`src/rtl/spiral_plot_if.sv`:
```
// -----------------------------------------------------------------------------
// spiral_plot_if
//
// Purpose: bundles the sample input and pixel-write/status outputs of
// spiral_plot so the producer side (coordinate source / testbench) and the
// plotter connect through one port.
//
// Signals:
//   clear       producer -> plotter  synchronous restart
//   in_valid    producer -> plotter  x/y carry a sample this cycle
//   x, y        producer -> plotter  signed 32-bit coordinates
//   wr_en       plotter  -> producer pixel write strobe
//   wr_addr     plotter  -> producer pixel address (ADDR_W bits)
//   wr_data     plotter  -> producer pixel colour (sample index low byte)
//   in_count    plotter  -> producer accepted samples
//   clip_count  plotter  -> producer accepted samples outside the window
//   done        plotter  -> producer every window pixel has been written
//
// Modports: master = sample producer, slave = spiral_plot.
// -----------------------------------------------------------------------------
interface spiral_plot_if #(
    parameter int ADDR_W = 8
);
    logic                clear;
    logic                in_valid;
    logic signed [31:0]  x;
    logic signed [31:0]  y;
    logic                wr_en;
    logic [ADDR_W-1:0]   wr_addr;
    logic [7:0]          wr_data;
    logic [31:0]         in_count;
    logic [31:0]         clip_count;
    logic                done;

    modport master (
        output clear, in_valid, x, y,
        input  wr_en, wr_addr, wr_data, in_count, clip_count, done
    );

    modport slave (
        input  clear, in_valid, x, y,
        output wr_en, wr_addr, wr_data, in_count, clip_count, done
    );
endinterface

```
`src/rtl/spiral_plot.sv`:
```
// -----------------------------------------------------------------------------
// spiral_plot
//
// Purpose: takes a stream of signed (x, y) points from the spiral generator,
// maps them into a WIDTH x HEIGHT window centred on the spiral origin, drops
// points outside the window and emits one pixel write per in-window point
// (colour = sample index). Raises done once WIDTH*HEIGHT writes were issued.
//
// Ports:
//   clk    in   clock, all state on rising edge
//   reset  in   asynchronous active-high reset
//   bus    slave modport of spiral_plot_if (clear, in_valid, x, y in;
//               wr_en, wr_addr, wr_data, in_count, clip_count, done out)
//
// Pipeline (one sample per cycle, no backpressure):
//   capture : register x, y and the sample index, bump in_count
//   stage 1 : offset into window, in-window test, clip_count for misses
//   stage 2 : pixel write (wr_en / wr_addr / wr_data), counted by written
// -----------------------------------------------------------------------------
module spiral_plot #(
    parameter int WIDTH  = 16,
    parameter int HEIGHT = 16,
    parameter int ADDR_W = 8
) (
    input  logic          clk,
    input  logic          reset,
    spiral_plot_if.slave  bus
);
    localparam int TOTAL = WIDTH * HEIGHT;
    localparam int OX    = (WIDTH - 1) / 2;
    localparam int OY    = (HEIGHT - 1) / 2;

    typedef enum logic {
        S_RUN  = 1'b0,
        S_DONE = 1'b1
    } state_t;

    state_t state_q, state_d;

    // capture register
    logic               cap_valid_q;
    logic signed [31:0] cap_x_q;
    logic signed [31:0] cap_y_q;
    logic [7:0]         cap_color_q;

    // stage 1 (only in-window samples are marked valid here)
    logic               s1_valid_q;
    logic [ADDR_W-1:0]  s1_xo_q;
    logic [ADDR_W-1:0]  s1_yo_q;
    logic [7:0]         s1_color_q;

    // stage 2 / outputs
    logic               wr_en_q;
    logic [ADDR_W-1:0]  wr_addr_q;
    logic [7:0]         wr_data_q;
    logic [31:0]        in_count_q;
    logic [31:0]        clip_count_q;
    logic [31:0]        written_q;

    logic signed [32:0] xo_w;
    logic signed [32:0] yo_w;
    logic               in_win_w;
    logic [ADDR_W-1:0]  addr_w;
    logic               go_done_w;

    // Offsets are formed at 33 bits so coordinates near +/-2^31 cannot wrap
    // around into the window.
    assign xo_w = {cap_x_q[31], cap_x_q} + 33'(OX);
    assign yo_w = {cap_y_q[31], cap_y_q} + 33'(OY);

    // Sign bit clear means xo/yo >= 0, so the low 32 bits compare unsigned.
    assign in_win_w = !xo_w[32] && (xo_w[31:0] < 32'(WIDTH)) &&
                      !yo_w[32] && (yo_w[31:0] < 32'(HEIGHT));

    assign addr_w = ADDR_W'(32'(s1_yo_q) * 32'(WIDTH) + 32'(s1_xo_q));

    // Next-state logic. The final write is the one on wr_en while written
    // already counts TOTAL-1 pixels; the machine parks in DONE on that edge.
    always_comb begin
        state_d   = state_q;
        go_done_w = 1'b0;
        if (bus.clear) begin
            state_d = S_RUN;
        end else if (state_q == S_RUN && wr_en_q &&
                     written_q == 32'(TOTAL - 1)) begin
            go_done_w = 1'b1;
            state_d   = S_DONE;
        end
    end

    always_ff @(posedge clk or posedge reset) begin
        if (reset) begin
            state_q <= S_RUN;
        end else begin
            state_q <= state_d;
        end
    end

    always_ff @(posedge clk or posedge reset) begin
        if (reset) begin
            cap_valid_q  <= 1'b0;
            cap_x_q      <= '0;
            cap_y_q      <= '0;
            cap_color_q  <= '0;
            s1_valid_q   <= 1'b0;
            s1_xo_q      <= '0;
            s1_yo_q      <= '0;
            s1_color_q   <= '0;
            wr_en_q      <= 1'b0;
            wr_addr_q    <= '0;
            wr_data_q    <= '0;
            in_count_q   <= '0;
            clip_count_q <= '0;
            written_q    <= '0;
        end else if (bus.clear) begin
            // Restart: flush all stages and counters; a sample offered in
            // the same cycle is discarded. wr_addr/wr_data keep their value.
            cap_valid_q  <= 1'b0;
            s1_valid_q   <= 1'b0;
            wr_en_q      <= 1'b0;
            in_count_q   <= '0;
            clip_count_q <= '0;
            written_q    <= '0;
        end else if (state_q == S_RUN) begin
            cap_valid_q <= bus.in_valid;
            if (bus.in_valid) begin
                cap_x_q     <= bus.x;
                cap_y_q     <= bus.y;
                cap_color_q <= in_count_q[7:0];
                in_count_q  <= in_count_q + 32'd1;
            end

            s1_valid_q <= cap_valid_q && in_win_w;
            if (cap_valid_q && in_win_w) begin
                s1_xo_q    <= xo_w[ADDR_W-1:0];
                s1_yo_q    <= yo_w[ADDR_W-1:0];
                s1_color_q <= cap_color_q;
            end
            if (cap_valid_q && !in_win_w) begin
                clip_count_q <= clip_count_q + 32'd1;
            end

            // No new write may appear in the first DONE cycle.
            wr_en_q <= s1_valid_q && !go_done_w;
            if (s1_valid_q && !go_done_w) begin
                wr_addr_q <= addr_w;
                wr_data_q <= s1_color_q;
            end

            if (wr_en_q) begin
                written_q <= written_q + 32'd1;
            end
        end else begin
            // DONE: anything still in flight is dropped, counters frozen.
            cap_valid_q <= 1'b0;
            s1_valid_q  <= 1'b0;
            wr_en_q     <= 1'b0;
        end
    end

    assign bus.wr_en      = wr_en_q;
    assign bus.wr_addr    = wr_addr_q;
    assign bus.wr_data    = wr_data_q;
    assign bus.in_count   = in_count_q;
    assign bus.clip_count = clip_count_q;
    assign bus.done       = (state_q == S_DONE);
endmodule
```
`src/flat_wrapper.sv`:
```
// flat-port wrapper written by rule: the top's interface ports become plain ports
module spiral_plot_flat 
#(
    parameter int WIDTH  = 16,
    parameter int HEIGHT = 16,
    parameter int ADDR_W = 8
)
  (clk, reset, bus_clear, bus_in_valid, bus_x, bus_y, bus_wr_en, bus_wr_addr, bus_wr_data, bus_in_count, bus_clip_count, bus_done);
  spiral_plot_if #(.ADDR_W(ADDR_W)) bus_i ();
  input  logic clk;
  input  logic reset;
  input wire logic [$bits(bus_i.clear)-1:0] bus_clear;
  input wire logic [$bits(bus_i.in_valid)-1:0] bus_in_valid;
  input wire logic [$bits(bus_i.x)-1:0] bus_x;
  input wire logic [$bits(bus_i.y)-1:0] bus_y;
  output wire logic [$bits(bus_i.wr_en)-1:0] bus_wr_en;
  output wire logic [$bits(bus_i.wr_addr)-1:0] bus_wr_addr;
  output wire logic [$bits(bus_i.wr_data)-1:0] bus_wr_data;
  output wire logic [$bits(bus_i.in_count)-1:0] bus_in_count;
  output wire logic [$bits(bus_i.clip_count)-1:0] bus_clip_count;
  output wire logic [$bits(bus_i.done)-1:0] bus_done;
  assign bus_i.clear = bus_clear;
  assign bus_i.in_valid = bus_in_valid;
  assign bus_i.x = bus_x;
  assign bus_i.y = bus_y;
  assign bus_wr_en = bus_i.wr_en;
  assign bus_wr_addr = bus_i.wr_addr;
  assign bus_wr_data = bus_i.wr_data;
  assign bus_in_count = bus_i.in_count;
  assign bus_clip_count = bus_i.clip_count;
  assign bus_done = bus_i.done;
  spiral_plot #(.WIDTH(WIDTH), .HEIGHT(HEIGHT), .ADDR_W(ADDR_W)) u_core (.clk(clk), .reset(reset), .bus(bus_i));
endmodule
```
`config.mk`:
```
export PLATFORM = asap7
export DESIGN_NAME = spiral_plot_flat
export DESIGN_NICKNAME = d
export VERILOG_FILES = /design/src/rtl/spiral_plot_if.sv /design/src/rtl/spiral_plot.sv /design/src/flat_wrapper.sv
export SDC_FILE = /design/constraint.sdc
export NUM_CORES = 1
export LEC_CHECK = 0
export ABC_CLOCK_PERIOD_IN_PS = 580
export BUFFER_PORTS_ARGS = -buffer_cell BUFx2_ASAP7_75t_R
export CAP_MARGIN = 10
export CORE_MARGIN = 0.5
export CORE_UTILIZATION = 45
export CORNER = TC
export DETAILED_ROUTE_END_ITERATION = 6
export GPL_TIMING_DRIVEN = 0
export PLACE_DENSITY = 0.78
export SYNTH_ARGS = -nofsm -noshare
export SYNTH_HDL_FRONTEND = slang
export SYNTH_SLANG_ARGS = --single-unit
```
`constraint.sdc`:
```
# times in ps, capacitances in fF
create_clock -name clk -period 580 [get_ports clk]
set_clock_uncertainty 20 [all_clocks]
set_input_delay 58 -clock clk [delete_from_list [all_inputs] [get_ports clk]]
set_output_delay 58 -clock clk [all_outputs]
set_load 2 [all_outputs]
```
==> impl_metrics.env, run 1 <==
export IMPL_final_common_cell="BUFx2"
export IMPL_slew_headroom=0.5473
export IMPL_cts_tree="built"
export IMPL_clockBufferDepth=3
export IMPL_io_buffers=148
export IMPL_area_growth_syn_to_layout_pct=26.77
export IMPL_coreArea_um2=359.3
export IMPL_holdWs_ps=4.208
export IMPL_start_util=0.4568
export IMPL_antenna_cells=0
export IMPL_drt_iter0_drc=227
export IMPL_die_area_um2=403.8
export IMPL_cts_sinks=208
export IMPL_drive_gt1_frac=0.4201
export IMPL_grt_pass1_vias=11660
export IMPL_r2r_end="u_core.bus.clip_count[27]"
export IMPL_place_area_um2=189.0
export IMPL_crit_required_ps=634
export IMPL_hold_violations=0
export IMPL_routed_wl_um=3674
export IMPL_placed_cells=1596
export IMPL_ys_ff_latch=208
export IMPL_dpl_hpwl_um=2592
export IMPL_drv_cap=0
export IMPL_timing_worst_slew_pin_value_ps=144.9
export IMPL_worst_r2r_path_depth=13
export IMPL_rows=70
export IMPL_hold_depth=4
export IMPL_p_leak_nw=157.0
export IMPL_fin_crit_ps=548.1
export IMPL_yosys_warnings=1
export IMPL_finalCoreUtilization=0.5791
export IMPL_power_density_mw_per_mm2=4077
export IMPL_cp_end_kind="register"
export IMPL_numCtsBuffers=25
export IMPL_worstSetupStartpointType="register"
export IMPL_clkLatencyLatePin_ps=96
export IMPL_drcViolationCount=0
export IMPL_max_freq_ghz=1.825
export IMPL_synth_async_reset_ratio=1.000
export IMPL_fin_area_um2=208.0
export IMPL_place_gp_congestion=0.5782
export IMPL_grt_usage=0.1073
export IMPL_die_w_um=20.10
export IMPL_slowest_stage="DFFASRHQNx1"
export IMPL_nets=1736
export IMPL_ir_drop_mv=1.620
export IMPL_slew_viol_final=0
export IMPL_netlist_area_um2=164.1
export IMPL_io_pins=150
export IMPL_grt_pass1_wl_um=5750
export IMPL_worstHoldStart="bus_y[25]"
export IMPL_path_delay_family="simple AND/OR/NAND/NOR gates"
export IMPL_wl_per_cell_um=2.021
export IMPL_holdBufCountCts=174
export IMPL_fin_total_pwr_uw=848.2
export IMPL_min_path_type="in2reg"
export IMPL_grt_max_degree=73
export IMPL_synthCells=1099
export IMPL_synth_distinct_cells=37
export IMPL_post_place_ws_ps=40.95
export IMPL_cts_htree_levels=1
export IMPL_outcome="complete, no violations"
export IMPL_whs_endpoint="u_core.cap_y_q[25]"
export IMPL_rsz0062_at_grt="no"
export IMPL_final_cells=1818
export IMPL_crit_type="reg2reg"
export IMPL_final_cell_mix="BUFx2, DFFASRHQNx1, TIEHIx1"
export IMPL_avgSynthCellArea_um2=0.1493
export IMPL_via_per_inst=6.925
export IMPL_drt_pre_antenna_iters=4
export IMPL_vias=12590
export IMPL_die_y_um=20.10
export IMPL_critical_path_arrival_ps=602
export IMPL_cp_max_fo=10
export IMPL_setup_viol_count_final=0
export IMPL_period_share=0.9450
export IMPL_n_fill_cell=1689
export IMPL_synth_ff_type="DFFASRHQNx1"
export IMPL_postCtsSetupBuffers=0
export IMPL_slowest_delay_ps=61
export IMPL_root_buffer="BUFx4"
export IMPL_rrSetupSlack_ps=32
export IMPL_r2r_start="u_core.cap_x_q[6]"
export IMPL_clkTransAtPathRegs_ps=15
export IMPL_crit_buf_inv=4
export IMPL_setup_ws_ps=31.92
export IMPL_seq_area_frac_synth=0.4805
export IMPL_setup_tns_ps=0
export IMPL_globalRouteOverflowTotal=0
export IMPL_cts_resized_gates=0
export IMPL_crit_chain="BUFx6f, OR4x1, OR4x1, BUFx6f, OR4x1, XOR2x2, OR5x1, OR4x1, OR3x1, BUFx6f, BUFx6f, NAND2x1, AND3x2"
export IMPL_ant_nets=0
routing by layer:
layer / routed length, um / global-route usage
M7: 0 / 0
M6: 0 / 0
M5: 112 / 0.02182
M4: 416 / 0.02302
M3: 1884 / 0.2287
M2: 1260 / 0.2504
kinds of logic (layout without fill, tap and decap cells):
logic type      count (synthesis)  after routing  share of synthesized area
simple gates                  415            415                     0.2369
fa+ha+maj                       2              2                   0.002488
other cells                     1            208                  0.0002665
flops                         208            208                     0.4805
buf+inv                       175            547                    0.06139
xor+xnor                       51             51                    0.04984
compound gates                247            247                     0.1686
power by group:
group | leakage (nW) | internal, mW | switching [mW]
clock | 7.49 | 0.181 | 0.145
sequential | 33.9 | 0.320 | 0.0255
combinational | 116 | 0.0911 | 0.0862
synth_stat cells (all sizes together), types with 12 or more instances:
cell	number	share of area
AND2	33	0.018
AND3	59	0.032
AND4	12	0.0075
AO21	28	0.015
AOI21	23	0.016
BUF	61	0.031
DFFASRHQN	208	0.48
INV	114	0.030
NAND2	95	0.051
NOR2	33	0.018
OA21	125	0.078
OA211	17	0.012
OAI21	30	0.021
OR2	31	0.017
OR3	70	0.037
OR4	44	0.027
OR5	19	0.014
XNOR2	34	0.033
XOR2	17	0.017
area by class of cell:
class                      instances  area [um2]  share of cell area
multi-input combinational        715       75.15              0.3612
sequential                       208       78.85              0.3790
timing repair buffer             333       25.00              0.1202
tie                              208       9.098             0.04373
inverter                         114       5.059             0.02432
buffer                            61       5.088             0.02446
clock buffer                      38       5.642             0.02712
tap                              140       4.082             0.01962
clock inverter                     1     0.07290           0.0003504
how the worst max path moves through the flow:
stage	start	depth (start not counted)	to	slack [ps]
CTS	u_core.cap_x_q[6]	13	u_core.bus.clip_count[27]	37
floorplan	u_core.cap_x_q[6]	13	u_core.s1_xo_q[1]	73
finish	u_core.cap_x_q[6]	13	u_core.bus.clip_count[27]	32
global route	u_core.cap_x_q[6]	13	u_core.bus.clip_count[27]	22
global placement	u_core.cap_x_q[6]	13	u_core.s1_xo_q[1]	44
detailed placement	u_core.cap_x_q[6]	13	u_core.s1_xo_q[1]	41
worst register-to-register path: stages (launching register included):
cell and delay (ps):
DFFASRHQNx1 61, BUFx6f 26, OR4x1 43, OR4x1 45, BUFx6f 25, OR4x1 43
XOR2x2 32, OR5x1 45, OR4x1 48, OR3x1 36, BUFx6f 26, BUFx6f 30
NAND2x1 18, AND3x2 29
registers in the layout, summed over array words and instances (netlist names):
| signal | count |
|---|---|
| u_core.cap_x_q | 32 |
| u_core.s1_valid_q | 1 |
| u_core.bus.wr_en | 1 |
| u_core.cap_color_q | 8 |
| u_core.bus.clip_count | 32 |
| u_core.cap_valid_q | 1 |
| u_core.cap_y_q | 32 |
| u_core.bus.wr_data | 8 |
| u_core.bus.wr_addr | 8 |
| u_core.written_q | 32 |
| u_core.s1_color_q | 8 |
| u_core.bus.in_count | 32 |
| u_core.s1_yo_q | 4 |
| u_core.bus.done | 1 |
| u_core.s1_xo_q | 8 |
Note: power is estimated with default switching activity, not from simulation.
==> run 2: changes to the inputs <==
--- a/config.mk
+++ b/config.mk
@@ -13,7 +13,7 @@
 export CORNER = TC
 export DETAILED_ROUTE_END_ITERATION = 6
 export GPL_TIMING_DRIVEN = 0
-export PLACE_DENSITY = 0.78
+export PLACE_DENSITY = 0.69
 export SYNTH_ARGS = -nofsm -noshare
 export SYNTH_HDL_FRONTEND = slang
 export SYNTH_SLANG_ARGS = --single-unit
==> run 2 against run 1 <==
Net effect: hold slack improved by 1.6 ps; die area unchanged; first-iteration DRC count up 22%; combinational power barely moved; total power is 6.0% higher; utilization is 0.42 points higher; cell count is 0.50% higher; setup slack worse by 0.15 ps; highest routed layer unchanged; register-to-register slack hardly changed.
==> impl_metrics.env, run 2 (synthesized netlist as in run 1, its figures left out) <==
export IMPL_clockBufferDepth=3
export IMPL_post_place_ws_ps=39.28
export IMPL_wl_per_cell_um=1.973
export IMPL_vias=12590
export IMPL_globalRouteOverflowTotal=0
export IMPL_crit_type="reg2reg"
export IMPL_coreArea_um2=359.3
export IMPL_die_area_um2=403.8
export IMPL_drive_gt1_frac=0.4232
export IMPL_cts_tree="built"
export IMPL_ir_drop_mv=1.924
export IMPL_io_buffers=148
export IMPL_wl_m4_um=300
export IMPL_drv_cap=0
export IMPL_period_share=0.9452
export IMPL_rows=70
export IMPL_start_util=0.4568
export IMPL_grt_usage=0.1075
export IMPL_slowest_delay_ps=62
export IMPL_fin_crit_ps=548.2
export IMPL_wl_m2_um=1371
export IMPL_setup_ws_ps=31.77
export IMPL_multi_input_area_um2=75.15
export IMPL_critical_path_arrival_ps=603
export IMPL_via_per_inst=6.891
export IMPL_final_common_cell="BUFx2"
export IMPL_cts_htree_levels=1
export IMPL_hold_violations=0
export IMPL_drcViolationCount=0
export IMPL_slowest_stage="DFFASRHQNx1"
export IMPL_path_common_cell="BUFx6f"
export IMPL_postCtsSetupBuffers=0
export IMPL_min_path_type="in2reg"
export IMPL_io_pins=150
export IMPL_outcome="complete, no violations"
export IMPL_fin_total_pwr_uw=899.0
export IMPL_timing_worst_slew_pin_value_ps=265.2
export IMPL_crit_required_ps=635
export IMPL_crit_chain="BUFx6f, OR4x1, OR4x1, BUFx6f, OR3x1, XOR2x2, OR5x1, OR4x1, OR3x1, BUFx6f, BUFx6f, NAND2x1, AND3x2"
export IMPL_grt_max_degree=78
export IMPL_place_gp_congestion=0.5620
export IMPL_die_w_um=20.10
export IMPL_cts_resized_gates=0
export IMPL_routed_wl_um=3604
export IMPL_slew_headroom=0.1712
export IMPL_rsz0062_at_grt="no"
export IMPL_ant_nets=0
export IMPL_n_fill_cell=1906
export IMPL_rrSetupSlack_ps=32
export IMPL_route_m3_wl_um=1815
export IMPL_setup_tns_ps=0
export IMPL_nets=1739
export IMPL_root_buffer="BUFx4"
export IMPL_max_freq_ghz=1.824
export IMPL_path_delay_family="simple AND/OR/NAND/NOR gates"
export IMPL_slew_viol_final=0
export IMPL_dpl_hpwl_um=2560
export IMPL_crit_buf_inv=4
export IMPL_grt_pass1_wl_um=5720
export IMPL_area_growth_syn_to_layout_pct=27.68
export IMPL_finalCoreUtilization=0.5833
export IMPL_setup_viol_count_final=0
export IMPL_power_density_mw_per_mm2=4290
export IMPL_holdBufCountCts=186
export IMPL_worstSetupStartpointType="register"
export IMPL_clkLatencyLatePin_ps=101
export IMPL_drt_pre_antenna_iters=4
export IMPL_drt_iter0_drc=276
export IMPL_numCtsBuffers=25
export IMPL_die_y_um=20.10
export IMPL_p_leak_nw=159.1
export IMPL_final_cell_mix="BUFx2, DFFASRHQNx1, TIEHIx1"
export IMPL_grt_pass1_vias=11540
export IMPL_cp_max_fo=10
export IMPL_cts_sinks=208
export IMPL_register_area_um2=78.85
export IMPL_cp_end_kind="register"
export IMPL_clkTransAtPathRegs_ps=17
export IMPL_antenna_cells=0
==> run 2: cell count changes in the layout (fill, tap and decap cells not counted) <==
cell / before / now
BUFx10: 1 / 2
BUFx2: 390 / 391
BUFx8: 26 / 33
==> run 2: worst min-delay path, delay by kind of cell <==
| kind | cells | cell delay (ps) |
|---|---|---|
| compound gates | 1 | 16 |
| simple gates | 1 | 34 |
| buf+inv | 1 | 30 |
==> run 2: layout make-up <==
cell class | instances | area share
Sequential cell | 208 | 0.3763
Clock inverter | 1 | 0.0003479
Multi-Input combinational cell | 715 | 0.3586
Clock buffer | 44 | 0.03305
Buffer | 61 | 0.02428
Tie cell | 208 | 0.04342
Timing Repair Buffer | 336 | 0.1204
Inverter | 114 | 0.02414
Tap cell | 140 | 0.01948
==> run 2: power by group <==
group	switching [mW]	internal, mW
combinational	0.0852	0.0913
sequential	0.0257	0.320
clock	0.152	0.225
==> run 2: final timing paths <==
path	start	endpoint	cells past startpoint
max in group asynchronous	reset	u_core.cap_x_q[18]	7
max	u_core.cap_x_q[6]	u_core.bus.clip_count[28]	13
max reg2reg	u_core.cap_x_q[6]	u_core.bus.clip_count[28]	13
min reg2reg	u_core.cap_color_q[1]	u_core.s1_color_q[1]	1
min in group asynchronous	reset	u_core.cap_x_q[15]	6
min	bus_clear	u_core.cap_y_q[30]	3
==> run 2: metal layers <==
metal,part of all wire,track usage
M7,0,0
M6,0,0
M5,0.032,0.02401
M4,0.083,0.01861
M3,0.50,0.2218
M2,0.38,0.2623
==> run 2: through the flow <==
| stage | hold slack, ps | area (um2) | std cells |
|---|---|---|---|
| after floorplan | 36.78 | 173.2 | 1306 |
| after global placement | 38.59 | 188.1 | 1594 |
| after detailed placement | 39.15 | 189.0 | 1596 |
| after CTS | 2.889 | 209.5 | 1827 |
| after global routing | 0.8716 | 209.5 | 1827 |
| final | 5.843 | 209.5 | 1827 |
==> run 3: changes to the inputs <==
--- a/config.mk
+++ b/config.mk
@@ -5,6 +5,7 @@
 export SDC_FILE = /design/constraint.sdc
 export NUM_CORES = 1
 export LEC_CHECK = 0
+export ABC_AREA = 1
 export ABC_CLOCK_PERIOD_IN_PS = 580
 export BUFFER_PORTS_ARGS = -buffer_cell BUFx2_ASAP7_75t_R
 export CAP_MARGIN = 10
==> run 3 against run 2 <==
Net effect: hold slack improved by 0.31 ps; register-to-register slack improved by 20 ps; largest power group unchanged; sequential cell count did not move; first-iteration DRC count rose by 5.4%; largest cell class is now multi-input combinational cells; critical endpoint is now u_core.bus.clip_count[26]; utilization fell by 2.0 points; clock-buffer cell count rose by 3; cell area rose by 10%; cell count rose by 17%; total power fell by 2.7%; synthesized area rose by 14%; clock power barely moved; sequential share of layout area fell by 3.6 points; highest routed layer unchanged.
==> impl_metrics.env, run 3 <==
export IMPL_final_common_cell="BUFx2"
export IMPL_grt_max_degree=83
export IMPL_grt_pass1_wl_um=6556
export IMPL_wl_m4_um=440
export IMPL_fin_area_um2=231.4
export IMPL_cts_resized_gates=0
export IMPL_place_area_um2=211.8
export IMPL_period_share=0.9104
export IMPL_routed_wl_um=4155
export IMPL_wl_m2_um=1565
export IMPL_synth_ff_type="DFFASRHQNx1"
export IMPL_antenna_cells=0
export IMPL_clockBufferDepth=3
export IMPL_netlist_area_um2=186.6
export IMPL_coreArea_um2=411.2
export IMPL_nets=2031
export IMPL_drt_iter0_drc=291
export IMPL_io_buffers=148
export IMPL_slew_headroom=0.2594
export IMPL_crit_chain="NOR2x1, NAND2x2, NOR2x2, NAND2x2, XOR2x2, NAND2x1, NOR2x1, AND2x2, NAND2x2, NOR3x2, AOI21x1, BUFx3, BUFx2, OAI21x1, OAI21x1"
export IMPL_min_path_type="in2reg"
export IMPL_synth_async_reset_ratio=1.000
export IMPL_p_leak_nw=166.6
export IMPL_slowest_delay_ps=82
export IMPL_synthTopCellsByCount="INVx1, DFFASRHQNx1, NOR2x1"
export IMPL_max_freq_ghz=1.894
export IMPL_ant_nets=0
export IMPL_fin_crit_ps=528.0
export IMPL_yosysMostFrequentCell="INVx1"
export IMPL_yosysTopAreaCellShare=0.4226
export IMPL_top_layer="M5"
export IMPL_rsz0062_at_grt="no"
export IMPL_die_area_um2=456.4
export IMPL_area_growth_syn_to_layout_pct=24.02
export IMPL_drcViolationCount=0
export IMPL_drive_gt1_frac=0.2825
export IMPL_cp_end_kind="register"
export IMPL_placed_cells=1908
export IMPL_yosys_warnings=1
export IMPL_grt_usage=0.1103
export IMPL_register_area_um2=78.85
export IMPL_clkTransAtPathRegs_ps=16
export IMPL_outcome="complete, no violations"
export IMPL_route_m3_wl_um=2059
export IMPL_setup_viol_count_final=0
export IMPL_critical_path_arrival_ps=583
export IMPL_power_density_mw_per_mm2=3780
export IMPL_clkLatencyLatePin_ps=100
export IMPL_setup_tns_ps=0
export IMPL_place_gp_congestion=0.5924
export IMPL_via_per_inst=6.670
export IMPL_drt_pre_antenna_iters=4
export IMPL_final_cell_mix="BUFx2, INVx1, DFFASRHQNx1, TIEHIx1, NOR2x1"
export IMPL_avgSynthCellArea_um2=0.1332
export IMPL_drv_cap=0
export IMPL_ys_ff_latch=208
export IMPL_slowest_stage="DFFASRHQNx1"
export IMPL_cts_sinks=208
export IMPL_io_pins=150
export IMPL_seq_area_frac_synth=0.4226
export IMPL_crit_type="reg2reg"
export IMPL_setup_ws_ps=51.99
export IMPL_cp_max_fo=10
export IMPL_die_w_um=21.36
export IMPL_numCtsBuffers=27
export IMPL_path_common_cell="NAND2x2"
export IMPL_cts_tree="built"
export IMPL_synth_distinct_cells=38
export IMPL_vias=14200
export IMPL_post_place_ws_ps=54.10
export IMPL_cts_htree_levels=1
export IMPL_die_y_um=21.36
export IMPL_synthCells=1401
export IMPL_grt_pass1_vias=13010
export IMPL_yosys_area_top_type="DFFASRHQNx1"
export IMPL_rows=75
export IMPL_start_util=0.4538
export IMPL_final_cells=2129
export IMPL_worstSetupStartpointType="register"
export IMPL_timing_worst_slew_pin_value_ps=237.0
export IMPL_slew_viol_final=0
export IMPL_n_fill_cell=2244
export IMPL_path_delay_family="simple AND/OR/NAND/NOR gates"
export IMPL_globalRouteOverflowTotal=0
export IMPL_dpl_hpwl_um=3111
export IMPL_ir_drop_mv=1.480
export IMPL_wl_per_cell_um=1.952
export IMPL_crit_required_ps=635
export IMPL_root_buffer="BUFx4"
export IMPL_synth_area_top_cells="DFFASRHQNx1, NOR2x1, OAI21x1"
export IMPL_hold_violations=0
export IMPL_multi_input_area_um2=94.17
export IMPL_crit_buf_inv=2
-- run 3: report_power, final --
group / switching (mW) / total [mW] / internal (mW)
clock network: 0.153 / 0.375 / 0.222
registers: 0.0265 / 0.318 / 0.291
logic: 0.103 / 0.182 / 0.0787
total: 0.282 / 0.875 / 0.592
-- run 3: kinds of logic (layout without fill, tap and decap cells) --
group / after synthesis / after routing / share of synthesized area
DFF: 208 / 208 / 0.4226
AOI/OAI and AO/OA: 315 / 315 / 0.1792
buffers and inverters: 270 / 641 / 0.07251
adders and majority gates: 2 / 2 / 0.002188
and+or+nand+nor: 564 / 564 / 0.2880
xor gates and xnor gates: 41 / 41 / 0.03524
other: 1 / 208 / 0.0002344
-- run 3: cell type report --
class / instances / share of cell area
Tie cell: 208 / 0.03931
Inverter: 221 / 0.04240
Buffer: 49 / 0.01638
Timing Repair Buffer: 324 / 0.1052
Multi-Input combinational cell: 922 / 0.4069
Sequential cell: 208 / 0.3407
Clock buffer: 47 / 0.03012
Tap cell: 150 / 0.01890
-- run 3: final timing paths --
path	startpoint	endpoint	slack, ps	cells after the start
hold reg to reg	u_core.cap_color_q[4]	u_core.s1_color_q[4]	32	1
setup / recovery	u_core.cap_y_q[6]	u_core.bus.clip_count[26]	52	15
min in group asynchronous	reset	u_core.bus.clip_count[1]	20	6
setup reg to reg	u_core.cap_y_q[6]	u_core.bus.clip_count[26]	52	15
hold / removal	bus_y[25]	u_core.cap_y_q[25]	6	5
max in group asynchronous	reset	u_core.cap_x_q[24]	379	7
-- run 3: what timing repair did --
action | CTS | global route
endpoints found under the hold margin | 118 | 11
hold buffers | 163 | 11
setup buffers | 0 | 0
endpoints found under the setup margin | 0 | 0
-- run 3: worst reg2reg max path, stage by stage, from the launching register on --
cell	delay, ps
DFFASRHQNx1	82
NOR2x1	29
NAND2x2	18
NOR2x2	26
NAND2x2	47
XOR2x2	40
NAND2x1	15
NOR2x1	12
AND2x2	25
NAND2x2	18
NOR3x2	32
AOI21x1	26
BUFx3	36
BUFx2	49
OAI21x1	21
OAI21x1	11
-- run 3: routing by layer --
layer / track usage / vias to the layer above
M1: - / 5401
M2: 0.2697 / 7784
M3: 0.2281 / 885
M4: 0.02363 / 131
M5: 0.01768 / 0
M6: 0 / 0
M7: 0 / -
-- run 3: per-stage QoR --
step / utilization / hold slack, ps / total power [mW]
after floorplan: - / 34.66 / 0.4491
after global placement: 0.5128 / 36.22 / 0.4772
after detailed placement: 0.5150 / 37.28 / 0.4799
after CTS: 0.5609 / 0.007577 / 0.8755
after global routing: 0.5628 / 0.05175 / 0.9034
final: 0.5628 / 6.148 / 0.8748
